--- src/rtl/ring_phase_monitor.sv ---
`default_nettype none
// ============================================================================
//  Module   : ring_phase_monitor
//  Purpose  : Receive-end checker for a one-hot ring counter bus. Decodes
//             the ring code to a phase index, locks onto a correctly
//             rotating sequence, flags loss of lock, and counts laps and
//             sequence errors.
//  Revision : 1.0  initial release
// ============================================================================
module ring_phase_monitor #(
    parameter  int WIDTH    = 4,
    parameter  int LOCK_CNT = 3,
    parameter  int LAP_W    = 8,
    parameter  int ERR_W    = 4,
    localparam int PW       = $clog2(WIDTH)
) (
    input  logic             clk,
    input  logic             rst,
    input  logic [WIDTH-1:0] ring_in,
    input  logic             in_valid,
    input  logic             clear,
    output logic [PW-1:0]    phase,
    output logic             locked,
    output logic             seq_err,
    output logic [LAP_W-1:0] lap_count,
    output logic [ERR_W-1:0] err_count
);

    // Match counter must be able to hold LOCK_CNT itself.
    localparam int              MW          = $clog2(LOCK_CNT + 1);
    localparam logic [PW-1:0]   LAST_PHASE  = PW'(WIDTH - 1);
    localparam logic [MW-1:0]   LOCK_TARGET = MW'(LOCK_CNT);
    localparam logic [MW-1:0]   MATCH_ONE   = MW'(1);

    typedef enum logic [0:0] {
        HUNT   = 1'b0,
        LOCKED = 1'b1
    } state_t;

    state_t             state_q,   state_d;
    logic [MW-1:0]      match_q,   match_d;
    logic [PW-1:0]      prev_q,    prev_d;
    logic [PW-1:0]      phase_q,   phase_d;
    logic               seq_err_q, seq_err_d;
    logic [LAP_W-1:0]   lap_q,     lap_d;
    logic [ERR_W-1:0]   err_q,     err_d;

    logic [PW-1:0]      dec_k;
    logic [PW-1:0]      next_exp;
    logic               legal;
    logic               is_step;

    // Decode the hot bit position; only meaningful when the code is one-hot.
    always_comb begin
        dec_k = '0;
        for (int i = 0; i < WIDTH; i++) begin
            if (ring_in[i]) begin
                dec_k = PW'(i);
            end
        end
    end

    assign legal    = in_valid && $onehot(ring_in);
    assign next_exp = (prev_q == LAST_PHASE) ? '0 : prev_q + 1'b1;
    assign is_step  = (dec_k == next_exp);

    // Next-state, sequence tracking and counter updates.
    always_comb begin
        state_d   = state_q;
        match_d   = match_q;
        prev_d    = prev_q;
        phase_d   = phase_q;
        seq_err_d = 1'b0;
        lap_d     = lap_q;
        err_d     = err_q;

        if (in_valid) begin
            case (state_q)
                HUNT: begin
                    if (legal) begin
                        prev_d  = dec_k;
                        phase_d = dec_k;
                        if (is_step && (match_q != '0)) begin
                            match_d = match_q + 1'b1;
                        end else begin
                            match_d = MATCH_ONE;
                        end
                        if (match_d >= LOCK_TARGET) begin
                            state_d = LOCKED;
                        end
                    end else begin
                        match_d = '0;
                    end
                end
                LOCKED: begin
                    if (legal && is_step) begin
                        prev_d  = dec_k;
                        phase_d = dec_k;
                        // Wrapping back to phase 0 completes a lap.
                        if (dec_k == '0) begin
                            lap_d = lap_q + 1'b1;
                        end
                    end else begin
                        state_d   = HUNT;
                        seq_err_d = 1'b1;
                        if (err_q != '1) begin
                            err_d = err_q + 1'b1;
                        end
                        // A legal but wrong code seeds the re-lock attempt.
                        if (legal) begin
                            match_d = MATCH_ONE;
                            prev_d  = dec_k;
                            phase_d = dec_k;
                        end else begin
                            match_d = '0;
                        end
                    end
                end
                default: begin
                    state_d = HUNT;
                    match_d = '0;
                end
            endcase
        end

        // Clear beats any simultaneous increment.
        if (clear) begin
            lap_d = '0;
            err_d = '0;
        end
    end

    // State and output registers.
    always_ff @(posedge clk or posedge rst) begin
        if (rst) begin
            state_q   <= HUNT;
            match_q   <= '0;
            prev_q    <= '0;
            phase_q   <= '0;
            seq_err_q <= 1'b0;
            lap_q     <= '0;
            err_q     <= '0;
        end else begin
            state_q   <= state_d;
            match_q   <= match_d;
            prev_q    <= prev_d;
            phase_q   <= phase_d;
            seq_err_q <= seq_err_d;
            lap_q     <= lap_d;
            err_q     <= err_d;
        end
    end

    assign phase     = phase_q;
    assign locked    = (state_q == LOCKED);
    assign seq_err   = seq_err_q;
    assign lap_count = lap_q;
    assign err_count = err_q;

endmodule
`default_nettype wire

--- config.mk ---
export PLATFORM = asap7
export DESIGN_NAME = ring_phase_monitor
export DESIGN_NICKNAME = d
export VERILOG_FILES = /design/src/rtl/ring_phase_monitor.sv
export SDC_FILE = /design/constraint.sdc
export NUM_CORES = 1
export LEC_CHECK = 0
export CAP_MARGIN = 20
export CORE_ASPECT_RATIO = 0.75
export CORE_MARGIN = 1.5
export CORE_UTILIZATION = 55
export CORNER = WC
export CTS_CLUSTER_DIAMETER = 40
export DETAILED_ROUTE_END_ITERATION = 16
export DONT_BUFFER_PORTS = 1
export GPL_TIMING_DRIVEN = 0
export PLACE_DENSITY = 0.76
export SLEW_MARGIN = 0
export SYNTH_ARGS = -nofsm -noshare
export SYNTH_HDL_FRONTEND = slang
export SYNTH_SLANG_ARGS = --single-unit
--- constraint.sdc ---
# times in ps, capacitances in fF
create_clock -name clk -period 390 [get_ports clk]
set_clock_uncertainty 10 [all_clocks]
set_input_delay 19.5 -clock clk [delete_from_list [all_inputs] [get_ports clk]]
set_output_delay 19.5 -clock clk [all_outputs]
set_load 2 [all_outputs]
==> reports/summary.txt, run 1 <==
CTS buffer count = 3
Largest net degree at the start of global routing = 19
GR Overflow Total = 0
Placed cells = 177
Period utilization = 1.09
Post-synth top flop = DFFASRHQNx1
Max_cap viols = 0
Nets = 183
Antenna Diode Count = 0
Post-Synthesis Cells = 126
Synth cell types = 32
Critical Path RT = 427 ps
Share of layout cells above drive strength 1 = 0.385
Crit-path max FO = 6
Clock buffer depth = 2
GPL Wtd Cong = 0.499
Starting Density = 0.581
Power density over cell area = 3530 nW/um^2
Crit end category = flip-flop
Placeable Area = 29.5 sq um
Cell count along the critical path = 5
Top-Level Pins = 24
Crit path DAT = 462 ps
Synth Cell Area = 17.1 sq um
Worst reg2reg startpoint = prev_q[0]
Reg2Reg Setup Slack = -35 ps
Final worst setup slack = -35.2 ps
Synth area leaders = DFFASRHQNx1 (40%), INVx1 (6.1%), AO21x1 (5.6%)
Remaining DRCs = 0
DRT antenna net count = 0
Relative slew slack = 0.615
Most used cell, CP = AO21x2
Syn avg cell area = 0.136 sq um
Most common cell after layout, fill and taps aside = BUFx2
DR vias = 1339
Cell family contributing the most delay on the critical path = simple AND/OR/NAND/NOR gates
Drt initial violations = 35
WP buf/inv = 0
Hold WC Path Type = in2reg
Worst setup endpoint = lap_count[7]
Area leader, netlist = DFFASRHQNx1
Synth Warn # = 1
First-pass GRT wire length = 576 um
Final setup vio count = 14
Crit path kind = reg2reg
P_int = 50.1 uW
Site Rows = 17
Yosys top cell area share = 0.398
Most frequent cells in the layout = BUFx2 (25), INVx1 (22), DFFASRHQNx1 (18), TIEHIx1 (18), OR3x1 (10)
Clock sink total = 18
Status = finished, violations left
RSZ-0062 raised after global routing = yes
DP Wirelength = 255 um
H-tree lvl count = 1
Die W = 9.44 um
Leak = 0.231 uW
All-Layer GR Usage = 0.0618
Synthesis-stage register bit count = 18
I/O Buffers = 0
Startpoint types = flip-flop
Crit-path slowest cell = DFFASRHQNx1
CTS tree = done
DIE AREA = 74.0 sq um
FFs w/ async S/R, synth = 1.00
Reg clk slew, reported paths = 50 ps
Vias in the first global route = 1230
Clk Tree Root Cell = BUFx2
Crit path launch = prev_q[0]
Combinational share of power = 0.278
Seq pwr share = 0.376
Clock share of power = 0.346
WL per Instance = 1.75 um
Maximum vdd drop = 0.990 mV
Final wirelength = 365 um
Post-route setup TNS = -334 ps
DR pass1 iterations = 2
Sequential share of the synthesized area = 0.398
Post-route minimum period = 425 ps
DIE HEIGHT = 7.83 um
Switching part of the total = 0.340
Non-filler instance count after layout = 208
Delay of the slowest critical-path stage = 123 ps
Reg2Reg Depth = 5
Least-Margin Pin Slew = 123 ps
Final Hold Viols = 0
Crit-path cells = OR4x2 -> AO21x2 -> AO21x2 -> OR4x1 -> NAND2x2
Worst-Skew Late Latency = 68 ps
R2r endpoint = lap_count[7]
Area Overhead vs Synth = 26.0%
Failing checks = negative setup slack
Slew Limit Fails = 0
Via density = 6.44
Fmax = 2.35 GHz
Switching pwr = 25.9 uW
[per-layer routing]
layer  up-vias  GRT usage  routed length (um)
M4          18     0.0265                  39
M1         507          -                   -
M2         715      0.119                 118
M6           0          0                   0
M3          99      0.137                 193
M5           0     0.0166                  14
M7           -          0                   0
[area by class of cell]
type	count	area, sq um
Fill cell	138	7.90
Multi-Input combinational cell	79	8.89
Buffer	4	0.452
Timing Repair Buffer	27	2.17
Sequential cell	18	6.82
Tap cell	34	0.991
Clock buffer	4	0.394
Tie cell	18	0.787
Inverter	24	1.08
[timing repair]
item                                    in CTS  in global routing
endpoints found under the setup margin      13                 16
pin swaps                                   12                 10
gates cloned                                 0                  0
gates resized for setup                      5                  3
hold endpoints to repair                    29                  0
setup buffers                                9                  8
hold buffers                                10                  0
[worst min path at each step]
stage	from	end	depth (start not counted)
2_1_floorplan	in_valid	locked	1
3_3_place_gp	in_valid	locked	1
3_5_place_dp	in_valid	locked	1
4_1_cts	ring_in[3]	prev_q[1]	3
5_1_grt	ring_in[3]	prev_q[1]	3
6_report	ring_in[3]	prev_q[1]	3
[worst register-to-register path: cells and delay by family (launching register included)]
family | cells | stage delay, ps
and+or+nand+nor | 3 | 166
DFF | 1 | 123
AOI/OAI and AO/OA | 2 | 106
[kinds of logic (layout without fill, tap and decap cells)]
kind of cell / after synthesis / after routing / synth area share
flops: 18 / 18 / 0.398
other cells: 1 / 18 / 0.00255
compound gates: 33 / 33 / 0.240
buf+inv: 28 / 59 / 0.0868
simple gates: 44 / 44 / 0.254
xor+xnor: 2 / 2 / 0.0187
[synth_stat cells (3+ instances only)]
| master | count |
|---|---|
| AND2x2 | 3 |
| AND3x1 | 4 |
| AO21x1 | 11 |
| AOI21x1 | 3 |
| DFFASRHQNx1 | 18 |
| INVx1 | 24 |
| NAND2x1 | 7 |
| NOR2x1 | 4 |
| OA21x2 | 6 |
| OAI21x1 | 3 |
| OR3x1 | 10 |
| OR4x1 | 5 |
[per-stage QoR]
stage	area (sq um)	hold slack [ps]	setup slack [ps]	util	power (uW)
after floorplan	17.9	2.14	-38.8	-	43.3
after global placement	18.9	3.25	-58.9	0.642	44.4
after detailed placement	18.9	3.21	-59.2	0.642	44.7
after CTS	21.0	3.14	-41.4	0.710	74.4
after global routing	21.6	2.99	-43.6	0.732	78.2
final	21.6	4.14	-35.2	0.732	76.1
[power groups by stage]
stage          combinational (uW)  clock [uW]  sequential, uW
5_1_grt                      22.1        27.5            28.7
3_3_place_gp                 14.9           0            29.6
4_1_cts                      19.2        26.6            28.5
6_report                     21.2        26.4            28.6
2_1_floorplan                13.9           0            29.4
3_5_place_dp                 15.1           0            29.5
[sequential cells by signal, summed over array words and instances (netlist names)]
register	flops
lap_count	8
err_count	4
match_q	2
prev_q	2
locked	1
seq_err	1
Power figures use the tool's default switching activity.
==> inputs of run 2 (changes only) <==
--- a/config.mk
+++ b/config.mk
@@ -8,13 +8,12 @@
 export CAP_MARGIN = 20
 export CORE_ASPECT_RATIO = 0.75
 export CORE_MARGIN = 1.5
-export CORE_UTILIZATION = 55
+export CORE_UTILIZATION = 30
 export CORNER = WC
 export CTS_CLUSTER_DIAMETER = 40
 export DETAILED_ROUTE_END_ITERATION = 16
 export DONT_BUFFER_PORTS = 1
 export GPL_TIMING_DRIVEN = 0
-export PLACE_DENSITY = 0.76
 export SLEW_MARGIN = 0
 export SYNTH_ARGS = -nofsm -noshare
 export SYNTH_HDL_FRONTEND = slang
==> constraint.sdc (replaced) <==
# times in ps, capacitances in fF
create_clock -name clk -period 390 [get_ports clk]
set_clock_uncertainty 10 [all_clocks]
set_input_delay 19.5 -clock clk [delete_from_list [all_inputs] [get_ports clk]]
set_output_delay 19.5 -clock clk [all_outputs]
set_load 10 [all_outputs]
==> run 2 against run 1 <==
The flow still finishes with violations (negative setup slack); fmax is 4.8% lower; die area increased by 51%; non-clock buffer count fell by 3; register-to-register slack got worse by 22 ps.
==> reports/summary.txt, run 2 (synthesized netlist as in run 1, its figures left out) <==
Status = finished, violations left (unchanged)
Failing checks = negative setup slack (unchanged)
Fmax = 2.24 GHz (was 2.35 GHz)
Top-Level Pins = 24 (unchanged)
Switching part of the total = 0.373 (was 0.340)
Max FFs per register = 8 (unchanged)
Reg2Reg Depth = 7 (was 5)
Hold WC Path Type = in2reg (unchanged)
Combinational share of power = 0.300 (was 0.278)
Period utilization = 1.15 (was 1.09)
Slew Limit Fails = 0 (unchanged)
DP Area = 19.3 sq um (was 18.9 sq um)
Hold Crit Depth = 5 (was 3)
Largest net degree at the start of global routing = 19 (unchanged)
Drt initial violations = 12 (was 35)
DR pass1 iterations = 2 (unchanged)
Switching pwr = 29.8 uW (was 25.9 uW)
Final setup vio count = 15 (was 14)
Share of layout cells above drive strength 1 = 0.380 (was 0.385)
Vias in the first global route = 1206 (was 1230)
Post-route setup TNS = -645 ps (was -334 ps)
RSZ-0062 raised after global routing = yes (unchanged)
Post-Layout Inst Area = 21.8 sq um (was 21.6 sq um)
First-pass GRT wire length = 568 um (was 576 um)
Most common cell after layout, fill and taps aside = BUFx2 (unchanged)
Die W = 11.7 um (was 9.44 um)
Remaining DRCs = 0 (unchanged)
GR Overflow Total = 0 (unchanged)
Least-Margin Pin Slew = 195 ps (was 123 ps)
Reg clk slew, reported paths = 53 ps (was 50 ps)
Leak = 0.221 uW (was 0.231 uW)
Maximum vdd drop = 1.42 mV (was 0.990 mV)
Power density over cell area = 3660 nW/um^2 (was 3530 nW/um^2)
DP Wirelength = 271 um (was 255 um)
Via density = 6.04 (was 6.44)
WL per Instance = 1.67 um (was 1.75 um)
All-Layer GR Usage = 0.0400 (was 0.0618)
Antenna Diode Count = 0 (unchanged)
P_int = 49.8 uW (was 50.1 uW)
Nets = 180 (was 183)
Area Overhead vs Synth = 27.2% (was 26.0%)
DRT antenna net count = 0 (unchanged)
Worst-Skew Late Latency = 69 ps (was 68 ps)
Post-route minimum period = 447 ps (was 425 ps)
I/O Buffers = 0 (unchanged)
Critical Path RT = 428 ps (was 427 ps)
Clock sink total = 18 (unchanged)
Crit path kind = reg2reg (unchanged)
CTS tree = done (unchanged)
Relative slew slack = 0.389 (was 0.615)
Starting Density = 0.317 (was 0.581)
H-tree lvl count = 1 (unchanged)
DR vias = 1311 (was 1339)
Most frequent cells in the layout = BUFx2 (25), INVx1 (21), DFFASRHQNx1 (18), TIEHIx1 (18), OR3x1 (10) (was BUFx2 (25), INVx1 (22), DFFASRHQNx1 (18), TIEHIx1 (18), OR3x1 (10))
Max_cap viols = 0 (unchanged)
Final wirelength = 362 um (was 365 um)
CTS buffer count = 3 (unchanged)
Crit path DAT = 484 ps (was 462 ps)
Clock share of power = 0.340 (was 0.346)
Final worst setup slack = -56.8 ps (was -35.2 ps)
Clock buffer depth = 2 (unchanged)
Crit-path max FO = 6 (unchanged)
GPL Wtd Cong = 0.530 (was 0.499)
Placeable Area = 54.0 sq um (was 29.5 sq um)
Final Hold Viols = 0 (unchanged)
Clk Tree Root Cell = BUFx2 (unchanged)
Crit end category = flip-flop (unchanged)
DIE HEIGHT = 9.54 um (was 7.83 um)
Seq pwr share = 0.360 (was 0.376)
DIE AREA = 112 sq um (was 74.0 sq um)
Startpoint types = flip-flop (unchanged)
Site Rows = 23 (was 17)
## run 2: critical path, stage by stage (launching register included)
cell and delay, ps:
DFFASRHQNx1 119, INVx3 48, OR3x1 52, AO21x2 50, AOI21x1 37, BUFx2 39, AO31x2 30, AND3x1 38
## run 2: routing by layer
| layer | GRT usage | up-vias | wire length [um] |
|---|---|---|---|
| M6 | 0 | 0 | 0 |
| M4 | 0.0259 | 14 | 36 |
| M5 | 0.0103 | 0 | 13 |
| M1 | - | 501 | - |
| M2 | 0.0853 | 727 | 146 |
| M3 | 0.0746 | 69 | 165 |
| M7 | 0 | - | 0 |
## run 2: worst paths after layout
| kind | to | slack, ps | from |
|---|---|---|---|
| worst max-delay path | lap_count[3] | -57 | prev_q[0] |
| worst min-delay path | lap_count[7] | 5 | clear |
| worst max register to register | lap_count[3] | -57 | prev_q[0] |
| worst min register to register | match_q[1] | 78 | match_q[1] |
| max in group asynchronous | err_count[0] | 315 | rst |
| min in group asynchronous | locked | 13 | rst |
## run 2: repair_timing
| action | CTS | global route |
|---|---|---|
| hold buffers | 11 | 0 |
| endpoints found under the setup margin | 15 | 16 |
| setup buffers | 12 | 2 |
| gates resized for setup | 2 | 4 |
| gates cloned | 0 | 0 |
| hold endpoints to repair | 29 | 0 |
| pin swaps | 4 | 6 |
## run 2: final cells by class
cell class                 instances  area, sq um
fill                             282         32.2
multi-input combinational         79         9.01
sequential                        18         6.82
timing repair buffer              25         1.94
tap                               46         1.34
inverter                          24         1.12
tie                               18        0.787
clock buffer                       4        0.394
buffer                             3        0.365
## run 2: metrics by stage
step                       util  instances  hold WS (ps)  total power (uW)  worst slack, ps
after floorplan               -        143          2.14              46.7            -64.7
after global placement    0.358        189          3.76              48.2            -89.7
after detailed placement  0.358        189          3.36              48.3            -89.6
after CTS                 0.400        215          3.21              79.5            -57.2
after global routing      0.403        217          2.83              82.6            -69.4
final                     0.403        217          4.69              79.8            -56.8
## run 2: power groups by stage
| stage | clock network [uW] | registers [uW] | logic (uW) |
|---|---|---|---|
| global placement | 0 | 29.9 | 18.2 |
| detailed placement | 0 | 29.9 | 18.5 |
| CTS | 27.7 | 28.7 | 23.1 |
| global route | 28.8 | 28.8 | 25.0 |
| floorplan | 0 | 29.7 | 17.1 |
| finish | 27.1 | 28.7 | 23.9 |
==> inputs of run 3 (changes only) <==
--- a/config.mk
+++ b/config.mk
@@ -10,6 +10,7 @@
 export CORE_MARGIN = 1.5
 export CORE_UTILIZATION = 30
 export CORNER = WC
+export CTS_BUF_LIST = BUFx8_ASAP7_75t_R
 export CTS_CLUSTER_DIAMETER = 40
 export DETAILED_ROUTE_END_ITERATION = 16
 export DONT_BUFFER_PORTS = 1
==> run 3 against run 2 <==
The run still ends with negative setup slack unresolved; count of clock-buffer cells in the layout is the same; clock power is 54% higher; core utilization grew 0.43 points; flip-flop and latch count unchanged; worst setup slack improved by 1.9 ps; largest power group is now clock; final cell count shrank 1.8%; die area unchanged; hold slack lost 2.7 ps.
==> reports/summary.txt, run 3 (synthesized netlist as in run 1, its figures left out) <==
Crit-path max FO = 6 (unchanged)
Relative slew slack = 0.239 (was 0.389)
Worst-Skew Late Latency = 63 ps (was 69 ps)
Global routing M3 resource utilization = 0.0768 (was 0.0746)
First-pass GRT wire length = 564 um (was 568 um)
Most common cell after layout, fill and taps aside = INVx1 (was BUFx2)
Layer with the highest usage = M2 (unchanged)
Reg2Reg Setup Slack = -55 ps (was -57 ps)
Leak = 0.235 uW (was 0.221 uW)
Drt initial violations = 33 (was 12)
Startpoint types = flip-flop (unchanged)
M4 usage = 0.0262 (was 0.0259)
DR pass1 iterations = 2 (unchanged)
Maximum vdd drop = 1.89 mV (was 1.42 mV)
Slew Limit Fails = 0 (unchanged)
Switching pwr = 29.9 uW (was 29.8 uW)
Fill cell count = 285 (was 282)
Vias in the first global route = 1199 (was 1206)
Max FFs per register = 8 (unchanged)
Period utilization = 1.14 (was 1.15)
All-Layer GR Usage = 0.0399 (was 0.0400)
DIE AREA = 112 sq um (unchanged)
Post-route setup TNS = -602 ps (was -645 ps)
P_int = 64.3 uW (was 49.8 uW)
Max_cap viols = 0 (unchanged)
Hold WC Path Type = in2reg (unchanged)
DIE HEIGHT = 9.54 um (unchanged)
DRT antenna net count = 0 (unchanged)
GPL Wtd Cong = 0.530 (unchanged)
Crit path DAT = 491 ps (was 484 ps)
Clk Tree Root Cell = BUFx8 (was BUFx2)
I/O Buffers = 0 (unchanged)
Crit path launch = prev_q[0] (unchanged)
Remaining DRCs = 0 (unchanged)
Nets = 176 (was 180)
Critical Path RT = 436 ps (was 428 ps)
Share of layout cells above drive strength 1 = 0.371 (was 0.380)
GR Layer Usage M2 = 0.0820 (was 0.0853)
Crit end category = flip-flop (unchanged)
Placeable Area = 54.0 sq um (unchanged)
Least-Margin Pin Slew = 243 ps (was 195 ps)
Seq pwr share = 0.307 (was 0.360)
Antenna Diode Count = 0 (unchanged)
Final worst setup slack = -54.9 ps (was -56.8 ps)
Total power = 94.5 uW (was 79.8 uW)
Final Hold Viols = 0 (unchanged)
Fmax = 2.25 GHz (was 2.24 GHz)
Clock sink total = 18 (unchanged)
DR vias = 1277 (was 1311)
Reg clk slew, reported paths = 22 ps (was 53 ps)
Failing checks = negative setup slack (unchanged)
Status = finished, violations left (unchanged)
RSZ-0062 raised after global routing = yes (unchanged)
H-tree lvl count = 1 (unchanged)
Starting Density = 0.317 (unchanged)
Largest net degree at the start of global routing = 19 (unchanged)
Die W = 11.7 um (unchanged)
Switching part of the total = 0.317 (was 0.373)
Final setup vio count = 16 (was 15)
Area Overhead vs Synth = 28.5% (was 27.2%)
Crit path kind = reg2reg (unchanged)
Clock share of power = 0.441 (was 0.340)
WL per Instance = 1.69 um (was 1.67 um)
CTS tree = done (unchanged)
Power density over cell area = 4290 nW/um^2 (was 3660 nW/um^2)
Hold Path Origin = clear (unchanged)
Clock buffer depth = 2 (unchanged)
CTS buffer count = 3 (unchanged)
Top-Level Pins = 24 (unchanged)
Site Rows = 23 (unchanged)
Worst reg2reg startpoint = prev_q[0] (unchanged)
GR Overflow Total = 0 (unchanged)
Combinational share of power = 0.252 (was 0.300)
Post-route minimum period = 445 ps (was 447 ps)
Most frequent cells in the layout = INVx1 (21), DFFASRHQNx1 (18), TIEHIx1 (18) (was BUFx2 (25), INVx1 (21), DFFASRHQNx1 (18), TIEHIx1 (18), OR3x1 (10))
Via density = 6.00 (was 6.04)
DP Wirelength = 271 um (unchanged)
Final wirelength = 361 um (was 362 um)
-- run 3: cell types whose count changed in the layout (fill, tap and decap cells not counted) --
cell / delta
NOR2x2: +1
BUFx8: +3
BUFx2: -10
NOR2x1: -1
BUFx3: +1
BUFx6f: +2
-- run 3: routing by layer --
metal  wire length (um)  part of all wire  up-vias
M6                    0                 0        0
M5                   13             0.036        0
M7                    0                 0        -
M1                    -                 -      493
M2                  142              0.39      697
M3                  165              0.46       73
M4                   39              0.11       14
-- run 3: layout make-up --
type                    count  area (sq um)  share of cell area
inverters                  24          1.12              0.0510
clock buffers               4         0.700              0.0318
plain buffers               3         0.365              0.0166
repair buffers             21          1.81              0.0821
well taps                  46          1.34              0.0609
tie cells                  18         0.787              0.0358
flip-flops and latches     18          6.82               0.310
multi-input cells          79          9.07               0.412
-- run 3: critical path: stages, from the launching register on --
cell	delay [ps]
DFFASRHQNx1	116
INVx3	53
OR3x1	35
AO21x2	42
AOI21x1	30
BUFx6f	38
OR3x1	54
OA221x2	56
-- run 3: metrics by stage --
stage               instances  hold WS [ps]  utilization  cell area (sq um)  setup slack [ps]
floorplan                 143          2.14            -               18.0             -64.7
global placement          189          3.76        0.358               19.3             -89.7
detailed placement        189          3.36        0.358               19.3             -89.6
CTS                       210         0.853        0.403               21.8             -52.3
global route              213          2.25        0.408               22.0             -67.8
finish                    213          2.01        0.408               22.0             -54.9
-- run 3: worst paths after layout --
path | end | cells after the start
max in group asynchronous | err_count[0] | 2
max reg2reg | err_count[2] | 7
min reg2reg | match_q[1] | 1
min in group asynchronous | match_q[1] | 2
max | err_count[2] | 7
min | err_count[3] | 3
-- run 3: power groups by stage --
stage               clock network, uW  registers (uW)  logic [uW]
floorplan                           0            29.7        17.1
global placement                    0            29.9        18.2
detailed placement                  0            29.9        18.5
CTS                              42.5            29.0        22.9
global route                     43.9            29.1        24.8
finish                           41.7            29.1        23.8
-- run 3: timing repair --
action | in CTS | in global routing
pin swaps | 5 | 3
endpoints found under the setup margin | 14 | 16
setup buffers | 12 | 3
hold buffers | 6 | 0
hold endpoints to repair | 25 | 0
gates resized for setup | 7 | 2
